<file path="src/rtl/btn_conditioner_if.sv">
// Front-panel button bundle between the board pins and the game core.
// The board side drives btn_raw; the conditioner drives the cleaned outputs.
interface btn_conditioner_if #(
    parameter int N_BTN = 4
);
    logic [N_BTN-1:0] btn_raw;
    logic [N_BTN-1:0] btn_level;
    logic [N_BTN-1:0] btn_press;
    logic [N_BTN-1:0] btn_release;
    logic             any_press;
    logic [N_BTN-1:0] dir_onehot;

    modport master (
        output btn_raw,
        input  btn_level,
        input  btn_press,
        input  btn_release,
        input  any_press,
        input  dir_onehot
    );

    modport slave (
        input  btn_raw,
        output btn_level,
        output btn_press,
        output btn_release,
        output any_press,
        output dir_onehot
    );
endinterface

</file>
<file path="src/rtl/btn_conditioner.sv">
// Per-button synchroniser, counter debounce, press/release pulses and last-pressed one-hot.
// Optional auto-repeat of press pulses while held is compiled in with `define BTN_AUTOREPEAT_EN.
module btn_conditioner #(
    parameter int N_BTN           = 4,
    parameter int DEBOUNCE_CYCLES = 1000000,
    parameter int REPEAT_DELAY    = 50000000,
    parameter int REPEAT_PERIOD   = 10000000
) (
    input logic              CLK100MHZ,
    input logic              reset,
    btn_conditioner_if.slave btn
);
    localparam int CNT_W = $clog2(DEBOUNCE_CYCLES + 1);
    localparam logic [CNT_W-1:0] CNT_LAST = CNT_W'(DEBOUNCE_CYCLES - 1);

`ifdef BTN_AUTOREPEAT_EN
    localparam int RPT_MAX = (REPEAT_DELAY > REPEAT_PERIOD) ? REPEAT_DELAY : REPEAT_PERIOD;
    localparam int RPT_W   = $clog2(RPT_MAX + 1);
    localparam logic [RPT_W-1:0] RPT_DELAY_LAST  = RPT_W'(REPEAT_DELAY - 1);
    localparam logic [RPT_W-1:0] RPT_PERIOD_LAST = RPT_W'(REPEAT_PERIOD - 1);
`endif

    if (N_BTN < 1 || N_BTN > 16 || DEBOUNCE_CYCLES < 1 ||
        REPEAT_DELAY < 1 || REPEAT_PERIOD < 1) begin : g_bad_params
        $error("btn_conditioner: parameter out of range");
    end

    function automatic logic [N_BTN-1:0] lowest_onehot(input logic [N_BTN-1:0] v);
        logic [N_BTN-1:0] neg;
        neg = ~v + N_BTN'(1);
        return v & neg;
    endfunction

    logic [N_BTN-1:0] level_v;
    logic [N_BTN-1:0] press_v;
    logic [N_BTN-1:0] release_v;
    logic [N_BTN-1:0] dir_p4;

    for (genvar i = 0; i < N_BTN; i++) begin : g_ch
        logic             sync1_p0;
        logic             sync2_p1;
        logic             stable_p2;
        logic [CNT_W-1:0] cnt_p2;
        logic             press_p3;
        logic             release_p3;
        logic             accept_c;
        logic             rpt_fire_c;

        // A change is accepted on the edge that would take the counter to DEBOUNCE_CYCLES.
        assign accept_c = (sync2_p1 != stable_p2) && (cnt_p2 == CNT_LAST);

        // stage p0/p1: two-flop synchroniser; p2: debounce; p3: edge pulses
        always_ff @(posedge CLK100MHZ) begin
            if (reset) begin
                sync1_p0   <= 1'b0;
                sync2_p1   <= 1'b0;
                stable_p2  <= 1'b0;
                cnt_p2     <= '0;
                press_p3   <= 1'b0;
                release_p3 <= 1'b0;
            end else begin
                sync1_p0 <= btn.btn_raw[i];
                sync2_p1 <= sync1_p0;
                if (sync2_p1 == stable_p2) begin
                    cnt_p2 <= '0;
                end else if (accept_c) begin
                    stable_p2 <= sync2_p1;
                    cnt_p2    <= '0;
                end else begin
                    cnt_p2 <= cnt_p2 + CNT_W'(1);
                end
                press_p3   <= (accept_c && sync2_p1) || rpt_fire_c;
                release_p3 <= accept_c && !sync2_p1;
            end
        end

`ifdef BTN_AUTOREPEAT_EN
        logic [RPT_W-1:0] rpt_cnt_p2;
        logic             rpt_first_p2;
        logic [RPT_W-1:0] rpt_last_c;

        // The accept guard keeps the release cycle free of a repeat pulse.
        assign rpt_last_c = rpt_first_p2 ? RPT_DELAY_LAST : RPT_PERIOD_LAST;
        assign rpt_fire_c = stable_p2 && !accept_c && (rpt_cnt_p2 == rpt_last_c);

        always_ff @(posedge CLK100MHZ) begin
            if (reset) begin
                rpt_cnt_p2   <= '0;
                rpt_first_p2 <= 1'b0;
            end else if (accept_c) begin
                rpt_cnt_p2   <= '0;
                rpt_first_p2 <= 1'b1;
            end else if (rpt_fire_c) begin
                rpt_cnt_p2   <= '0;
                rpt_first_p2 <= 1'b0;
            end else if (stable_p2) begin
                rpt_cnt_p2 <= rpt_cnt_p2 + RPT_W'(1);
            end
        end
`else
        assign rpt_fire_c = 1'b0;
`endif

        assign level_v[i]   = stable_p2;
        assign press_v[i]   = press_p3;
        assign release_v[i] = release_p3;
    end

    // stage p4: last-pressed direction, lowest index wins on simultaneous presses
    always_ff @(posedge CLK100MHZ) begin
        if (reset) begin
            dir_p4 <= '0;
        end else if (|press_v) begin
            dir_p4 <= lowest_onehot(press_v);
        end
    end

    assign btn.btn_level   = level_v;
    assign btn.btn_press   = press_v;
    assign btn.btn_release = release_v;
    assign btn.any_press   = |press_v;
    assign btn.dir_onehot  = dir_p4;

endmodule

</file>
<file path="src/flat_wrapper.sv">
// flat-port wrapper written by rule: the top's interface ports become plain ports
module btn_conditioner_flat 
#(
    parameter int N_BTN           = 4,
    parameter int DEBOUNCE_CYCLES = 1000000,
    parameter int REPEAT_DELAY    = 50000000,
    parameter int REPEAT_PERIOD   = 10000000
)
  (CLK100MHZ, reset, btn_btn_raw, btn_btn_level, btn_btn_press, btn_btn_release, btn_any_press, btn_dir_onehot);
  btn_conditioner_if #(.N_BTN(N_BTN)) btn_i ();
  input logic CLK100MHZ;
  input logic reset;
  input wire logic [$bits(btn_i.btn_raw)-1:0] btn_btn_raw;
  output wire logic [$bits(btn_i.btn_level)-1:0] btn_btn_level;
  output wire logic [$bits(btn_i.btn_press)-1:0] btn_btn_press;
  output wire logic [$bits(btn_i.btn_release)-1:0] btn_btn_release;
  output wire logic [$bits(btn_i.any_press)-1:0] btn_any_press;
  output wire logic [$bits(btn_i.dir_onehot)-1:0] btn_dir_onehot;
  assign btn_i.btn_raw = btn_btn_raw;
  assign btn_btn_level = btn_i.btn_level;
  assign btn_btn_press = btn_i.btn_press;
  assign btn_btn_release = btn_i.btn_release;
  assign btn_any_press = btn_i.any_press;
  assign btn_dir_onehot = btn_i.dir_onehot;
  btn_conditioner #(.N_BTN(N_BTN), .DEBOUNCE_CYCLES(DEBOUNCE_CYCLES), .REPEAT_DELAY(REPEAT_DELAY), .REPEAT_PERIOD(REPEAT_PERIOD)) u_core (.CLK100MHZ(CLK100MHZ), .reset(reset), .btn(btn_i));
endmodule
</file>
<file path="config.mk">
export PLATFORM = ihp-sg13g2
export DESIGN_NAME = btn_conditioner_flat
export DESIGN_NICKNAME = d
export VERILOG_FILES = /design/src/rtl/btn_conditioner_if.sv /design/src/rtl/btn_conditioner.sv /design/src/flat_wrapper.sv
export SDC_FILE = /design/constraint.sdc
export NUM_CORES = 1
export LEC_CHECK = 0
export BUFFER_PORTS_ARGS = -buffer_cell sg13g2_buf_2
export CAP_MARGIN = 10
export CORE_MARGIN = 20
export CORE_UTILIZATION = 35
export CTS_CLUSTER_DIAMETER = 150
export DETAILED_ROUTE_END_ITERATION = 12
export GPL_TIMING_DRIVEN = 0
export SKIP_CTS_REPAIR_TIMING = 1
export SLEW_MARGIN = 0
export SYNTH_ARGS = -nofsm -noshare
export SYNTH_HDL_FRONTEND = slang
export SYNTH_SLANG_ARGS = --single-unit
export TNS_END_PERCENT = 20
</file>
<file path="constraint.sdc">
create_clock -name CLK100MHZ -period 1.4 [get_ports CLK100MHZ]
set_clock_uncertainty 0.15 [all_clocks]
set_input_delay 0.21 -clock CLK100MHZ [delete_from_list [all_inputs] [get_ports CLK100MHZ]]
set_output_delay 0.21 -clock CLK100MHZ [all_outputs]
set_load 0.01 [all_outputs]
</file>
After elaboration in Yosys (flattened, before gate mapping)
Cells that the tools add are included.
- equality and inequality tests: 12
- multiplexer cells: 0
- bitwise logic cells: 6
- $add $sub $neg: 5
- reductions and logical operators: 25
- $lt $le $gt $ge: 0
- multiply operators: 0
- divide/modulo/power cells: 0
- shift operators: 0
- operators by type and width (operator ; number):
    20-bit by 1-bit adder with 20-bit output, second input constant ; 4
    20-bit equality test, second input constant ; 4
    1-bit logical AND ; 12
    3-bit OR reduction ; 4
    2-bit AND reduction ; 4
    4-bit by 1-bit adder with 4-bit output, second input constant ; 1
    4-bit bitwise AND ; 1
    1-bit equality test ; 4
    1-bit logical NOT ; 4
    1-bit inequality test ; 4
    1-bit inverter ; 4
    4-bit inverter ; 1
    4-bit OR reduction ; 1
- memory bits (writable): 0
- output and inout bits: 17
- logic and storage cells: 73
- memories kept: 0
- ROM bits: 0
- register bits after elaboration: 104
- bits in latches: 0
- input bits: 6

Longest topological paths before layout
Gate-level depths: netlist of run 1.
- depth after elaboration: 3
- gate-level depth with buffers: 9

Least setup slack after synthesis of run 1
No wires, ideal clock.
- path type: flip-flop to flip-flop
- start point: reg u_core.g_ch[1].cnt_p2[1]
- end point: reg u_core.g_ch[1].cnt_p2[13]
- path slack: 0.085 ns
- arrival: 1.046 ns
- stages on the path, launching flop included: 10
- cell sequence: dfrbpq_1 > and4_1 > buf_2 > and3_1 > buf_2 > nand3_1 > nand2b_1 > buf_4 > buf_4 > nor2_1
- word-level cells in the longest chain between the ends: 3
- elaborated cells between the ends (all ways): 4
- those cells by class: add/sub (1); eq/ne (1); reduce/logical (2)
- RTL lines (element ; line ; text):
    start: declaration ; btn_conditioner.sv:43 ; logic [CNT_W-1:0] cnt_p2;
    start signal: assignment ; btn_conditioner.sv:70 ; cnt_p2 <= cnt_p2 + CNT_W'(1);
    parallel branches: the longest is 3 deep, another holds 20-bit by 1-bit adder with 20-bit output ; n/a ;
Parallel ways; which one is timed is not known.
A chain may end at the register's enable or synchronous reset.

Worst setup path after layout of run 1
- start point: reg u_core.g_ch[1].cnt_p2[0]
- end point: reg u_core.g_ch[1].cnt_p2[13]
The elaborated chain is that of the path after synthesis.

==> results of run 1 <==
-- cell type report --
cell class	count	area share
repair buffers	85	0.08314
clock inverters	8	0.003702
clock buffers	17	0.06370
plain buffers	32	0.03733
flip-flops and latches	104	0.4350
tie cells	104	0.06417
multi-input cells	336	0.3033
inverters	21	0.009718
-- cell families (layout without fill, tap and decap cells) --
kind of cell,Yosys count,after routing,share of synthesized area
DFF,104,104,0.5585
buffers and inverters,58,163,0.05887
AOI/OAI and AO/OA,4,4,0.003978
and+or+nand+nor,248,248,0.2424
other,1,104,0.0007955
muxes,4,4,0.008154
xor gates and xnor gates,80,80,0.1273
-- critical path, cell delays in order (launching register included) --
cell and delay, ns:
dfrbpq_2 0.20, and4_1 0.19, buf_8 0.09, buf_1 0.07, nand4_1 0.25, nor3_1 0.18, xnor2_1 0.13, nor2_1 0.05
-- Yosys cell counts (all sizes together) --
master and n:
o21ai 1, inv 21, nor3 16, nand2 25
nand4 19, and4 9, mux2 4, tiehi 1
and2 11, nor2b 12, nor4 17, a21oi 3
dfrbpq 104, xnor2 39, xor2 41, and3 6
nand3 29, nand2b 4, or3 2, buf 37
nor2 96, or2 2
-- power by group --
group          total [mW]  switching (mW)  internal [mW]
registers            4.04         0.00554           4.04
logic               0.124          0.0671         0.0572
clock network        2.58           0.857           1.73
total                6.75           0.929           5.82
-- worst paths after layout --
check / from / cells after the start / endpoint
setup / recovery: u_core.g_ch[1].cnt_p2[0] / 7 / u_core.g_ch[1].cnt_p2[13]
hold / removal: u_core.g_ch[1].sync1_p0 / 1 / u_core.g_ch[1].sync2_p1
setup reg to reg: u_core.g_ch[1].cnt_p2[0] / 7 / u_core.g_ch[1].cnt_p2[13]
hold reg to reg: u_core.g_ch[1].sync1_p0 / 1 / u_core.g_ch[1].sync2_p1
-- cells in the final DEF (no fill, tap or decap), types with 5 or more instances in the layout --
| cell type | netlist | routed |
|---|---|---|
| nor2b_1 | 12 | 12 |
| and3_1 | 6 | 5 |
| dfrbpq_2 | 0 | 12 |
| buf_2 | 8 | 32 |
| dfrbpq_1 | 104 | 92 |
| xor2_1 | 41 | 41 |
| nand2_1 | 24 | 23 |
| inv_1 | 21 | 29 |
| nand3_1 | 29 | 29 |
| nor2_1 | 95 | 84 |
| tiehi | 1 | 104 |
| nor4_1 | 15 | 12 |
| nand4_1 | 19 | 19 |
| buf_8 | 4 | 9 |
| nor4_2 | 2 | 5 |
| dlygate4sd3_1 | 0 | 5 |
| xnor2_1 | 39 | 39 |
| nor3_1 | 15 | 14 |
| and2_1 | 11 | 11 |
| and4_1 | 9 | 9 |
| nor2_2 | 1 | 12 |
| buf_1 | 19 | 60 |
| buf_16 | 1 | 24 |
-- registers in the layout (all words and copies together), names as in the netlist --
register / flops
u_core.g_ch.cnt_p2: 80
u_core.btn.dir_onehot: 4
u_core.g_ch.press_p3: 4
u_core.g_ch.release_p3: 4
u_core.g_ch.stable_p2: 4
u_core.g_ch.sync1_p0: 4
u_core.g_ch.sync2_p1: 4
-- through the flow --
| step | hold slack [ns] | setup TNS [ns] |
|---|---|---|
| after floorplan | 0.09636 | 0 |
| after global placement | 0.09890 | -1.926 |
| after detailed placement | 0.1007 | -22.61 |
| after CTS | -0.1022 | -23.90 |
| after global routing | 0.1118 | -3.190 |
| final | 0.1069 | -0.01540 |
-- per-layer routing --
layer	share of wire	GRT usage	vias up
Metal3	0.39	0.06594	41
Metal5	0	0	-
Metal2	0.59	0.1073	1478
Metal1	-	-	2021
Metal4	0.013	0	0
==> flow_metrics.py, run 1 <==
metrics = {
    "layout": {
        "final_core_util": 0.4594,
        "seq_area_um2": 5117,
        "num_antenna_cells": 0,
        "multi_input_area_um2": 3567,
        "n_fill_cell": 1491,
        "final_cell_count_no_fill": 707,
        "drive_gt1_frac": 0.1485,
        "fin_nets": 707,
        "area_delta_synth_final_pct": 28.94,
        "fin_area_um2": 11760,
    },
    "status": {
        "outcome": "finished with violations",
        "violations": "max-fanout violations, negative setup slack",
    },
    "worst_setup_path": {
        "crit_fanout": 4,
        "rrSetupSlack_ns": -0.02,
        "arrival_ns": 1.45,
        "worstSetupPathType": "flip-flop to flip-flop",
        "setup.worst_path.end_class": "flip-flop",
        "start_kind": "flip-flop",
        "crit_required_ns": 1.43,
    },
    "yosys": {
        "ys_ff_latch": 104,
        "yosysUniqueCellTypes": 32,
        "ys_warn_count": 1,
        "synth_top_cell_area_share": 0.5585,
        "avgSynthCellArea_um2": 18.28,
        "synth_area_um2": 9123,
        "synth-seq-area-share": 0.5585,
        "yosys-top-cells-area": "dfrbpq_1 56%, nor2_1 7.6%, xor2_1 6.5%, xnor2_1 6.2%, nand3_1 2.9%",
        "netlist_instances": 499,
        "synth_area_leader_cell": "dfrbpq_1",
    },
    "clock_tree": {
        "cts_max_level": 4,
        "clock_path_buffers": 2,
        "clock_latency_ns": 0.30,
        "cts_buffers": 17,
        "cts_sinks": 104,
        "clk_pin_slew_ns": 0.03,
        "cts_root_buffer": "buf_8",
        "cts_tree": "done",
    },
    "pwr": {
        "p_leak_nw": 929.3,
        "finalPower_mw": 6.752,
        "power_per_cell_area_nw_per_um2": 574.0,
        "ir_drop_mv": 13.75,
    },
    "floorplan": {
        "io_pins": 23,
        "tap_cells": 0,
        "die-area_um2": 40580,
        "die_x_um": 201.4,
        "die_y_um": 201.4,
        "fp-row-count": 42,
        "coreArea_um2": 25600,
        "start_util": 0.3563,
    },
    "timing": {
        "fin_crit_ns": 1.415,
        "hold_violations": 0,
        "drv_fanout": 1,
        "tightest_slew_ns": 0.2577,
        "fmax_mhz": 706.5,
        "rsz0062_at_grt": "true",
        "max_slew_margin": 0.8972,
        "final_max_slew_viol_count": 0,
        "finalSetupViolations": 1,
        "timing.final.ws_setup_ns": -0.01540,
        "period_share": 1.011,
    },
    "routing": {
        "dr.pass1.iters": 4,
        "totalWireLength_um": 13180,
        "metal3_length_um": 5172,
        "metal2Wirelength_um": 7835,
        "detail-route-antenna-nets": 0,
        "route.vias.total": 3540,
        "wl_per_cell_um": 18.64,
        "drc": 0,
        "wl_metal4_um": 168,
        "drt_iter0_markers": 137,
        "detail_route.vias_per_cell": 5.007,
    },
    "global_routing": {
        "first_global_vias": 3470,
        "grt_antenna_before_repair": 0,
        "grt-ovfl-total": 0,
        "grt_pass1_wl_um": 20220,
        "grt_max_degree": 17,
        "grt_usage": 0.04222,
    },
    "placement": {
        "gp_congestion": 0.4744,
        "place_inst": 634,
        "pre_cts_ws_ns": -0.6003,
        "portBuffers": 21,
        "dpl_cell_area_um2": 10140,
        "hpwl_um": 9333,
    },
    "flow_run": {
        "drv_cap": 0,
    },
    "worst_hold_path": {
        "hold_class": "flip-flop to flip-flop",
    },
}
Note: power is estimated with default switching activity, not from simulation.
==> run 2, diff against run 1 <==
--- a/config.mk
+++ b/config.mk
@@ -7,7 +7,7 @@
 export LEC_CHECK = 0
 export BUFFER_PORTS_ARGS = -buffer_cell sg13g2_buf_2
 export CAP_MARGIN = 10
-export CORE_MARGIN = 20
+export CORE_MARGIN = 30
 export CORE_UTILIZATION = 35
 export CTS_CLUSTER_DIAMETER = 150
 export DETAILED_ROUTE_END_ITERATION = 12
==> run 2 against run 1 <==
- the flow finishes with violations (max-fanout violations)
- sequential power about the same
- clock power about the same
- utilization is 0.076 points lower
- flip-flop and latch count did not move
- via count rose by 2.1%
- register-to-register slack improved by 0.02 ns
- hold slack improved by 0.0045 ns
- critical path depth increased by 2
- critical path type unchanged
- design area fell by 0.46%
==> flow_metrics.py, run 2 (synthesis results as in run 1) <==
metrics = {
    "floorplan": {
        "start_util": 0.3574,
        "die_x_um": 221.4,
        "io_pins": 23,
        "die_y_um": 221.4,
        "fp-row-count": 42,
        "die-area_um2": 49040,
        "tap_cells": 0,
        "coreArea_um2": 25530,
    },
    "placement": {
        "hpwl_um": 9730,
        "dpl_cell_area_um2": 10140,
        "portBuffers": 21,
        "gp_congestion": 0.4739,
        "pre_cts_ws_ns": -0.5998,
    },
    "clock_tree": {
        "clk_pin_slew_ns": 0.03,
        "cts_root_buffer": "buf_8",
        "clock_path_buffers": 2,
        "cts_buffers": 17,
        "cts_tree": "done",
        "cts_max_level": 4,
        "clock_latency_ns": 0.29,
        "cts_sinks": 104,
    },
    "routing": {
        "metal2Wirelength_um": 8505,
        "detail-route-antenna-nets": 0,
        "detail_route.vias_per_cell": 5.115,
        "wl_per_cell_um": 19.73,
        "dr.pass1.iters": 4,
        "drt_iter0_markers": 111,
        "totalWireLength_um": 13950,
        "wl_metal4_um": 87,
        "route.vias.total": 3616,
        "drc": 0,
        "metal3_length_um": 5356,
    },
    "layout": {
        "num_antenna_cells": 0,
        "layout_common_cells": "104 x tiehi, 89 x nor2_1, 82 x dfrbpq_1, 68 x buf_1, 41 x xor2_1",
        "final_common_cell": "tiehi",
        "drive_gt1_frac": 0.1513,
        "fin_area_um2": 11710,
        "regMostFlops": "u_core.g_ch.cnt_p2",
        "area_delta_synth_final_pct": 28.34,
        "fin_nets": 707,
        "largest_reg_flops": 80,
    },
    "pwr": {
        "power_per_cell_area_nw_per_um2": 577.4,
        "p_leak_nw": 925.5,
        "finalPower_mw": 6.760,
        "ir_drop_mv": 9.015,
    },
    "worst_hold_path": {
        "holdPathStages": 1,
        "hold_class": "flip-flop to flip-flop",
    },
    "status": {
        "violations": "max-fanout violations",
        "outcome": "finished with violations",
    },
    "timing": {
        "timing.final.ws_setup_ns": 0.006635,
        "fmax_mhz": 717.7,
        "period_share": 0.9953,
        "rsz0062_at_grt": "true",
        "max_slew_margin": 0.8910,
        "finalSetupViolations": 0,
        "fin_crit_ns": 1.393,
        "drv_fanout": 1,
        "final_max_slew_viol_count": 0,
        "tightest_slew_ns": 0.2733,
        "hold_violations": 0,
    },
    "global_routing": {
        "grt-ovfl-total": 0,
        "grt_usage": 0.03657,
        "grt_pass1_wl_um": 21050,
        "grt_antenna_before_repair": 0,
        "gr-usage-metal2": 0.09544,
        "grt_use_metal3": 0.05511,
        "busiest_layer": "Metal2",
        "gr-usage-metal4": 0,
        "grt_max_degree": 17,
        "first_global_vias": 3599,
    },
    "worst_setup_path": {
        "worstSetupPathType": "flip-flop to flip-flop",
        "crit_required_ns": 1.43,
        "crit_fanout": 8,
        "arrival_ns": 1.42,
        "start_kind": "flip-flop",
        "setup.worst_path.end_class": "flip-flop",
        "r2r_cells": 9,
    },
    "flow_run": {
        "drv_cap": 0,
    },
}
==> run 2: final timing paths <==
path / startpoint / end / slack (ns)
setup / recovery: u_core.g_ch[1].cnt_p2[0] / u_core.g_ch[1].cnt_p2[14] / 0.007
setup reg to reg: u_core.g_ch[1].cnt_p2[0] / u_core.g_ch[1].cnt_p2[14] / 0.007
hold / removal: u_core.g_ch[0].sync1_p0 / u_core.g_ch[0].sync2_p1 / 0.11
hold reg to reg: u_core.g_ch[0].sync1_p0 / u_core.g_ch[0].sync2_p1 / 0.11
==> run 2: area by class of cell <==
class	instances	area (um2)
clock inverters	8	43.55
clock buffers	17	749.3
tie cells	104	754.8
fillers	1492	13820
plain buffers	26	341.1
inverters	21	114.3
flip-flops and latches	104	5135
repair buffers	91	994.3
multi-input cells	336	3576
==> run 2: power by group <==
part	switching [mW]	internal, mW	total (mW)
clock network	0.869	1.73	2.60
registers	0.00558	4.04	4.04
logic	0.0662	0.0526	0.119
==> run 2: critical path: stages (launching register included) <==
cell      delay, ns
dfrbpq_2       0.20
and4_1         0.18
buf_8          0.09
and3_2         0.16
nand3_1        0.11
nand2b_1       0.11
buf_8          0.11
buf_16         0.07
buf_16         0.07
nor2_1         0.03
==> run 2: through the flow <==
stage               setup TNS, ns  hold slack [ns]  utilization  std cells
global placement           -2.421           0.1015       0.3941        623
CTS                        -23.78         -0.09886       0.4283        659
global route               -1.006           0.1270       0.4586        707
floorplan                       0          0.09636            -        602
detailed placement         -21.55           0.1028       0.3972        634
finish                          0           0.1114       0.4586        707
==> run 2: layer usage <==
layer / part of all wire / up-vias
Metal1: - / 2014
Metal2: 0.61 / 1572
Metal3: 0.38 / 30
Metal4: 0.0062 / 0
Metal5: 0 / -
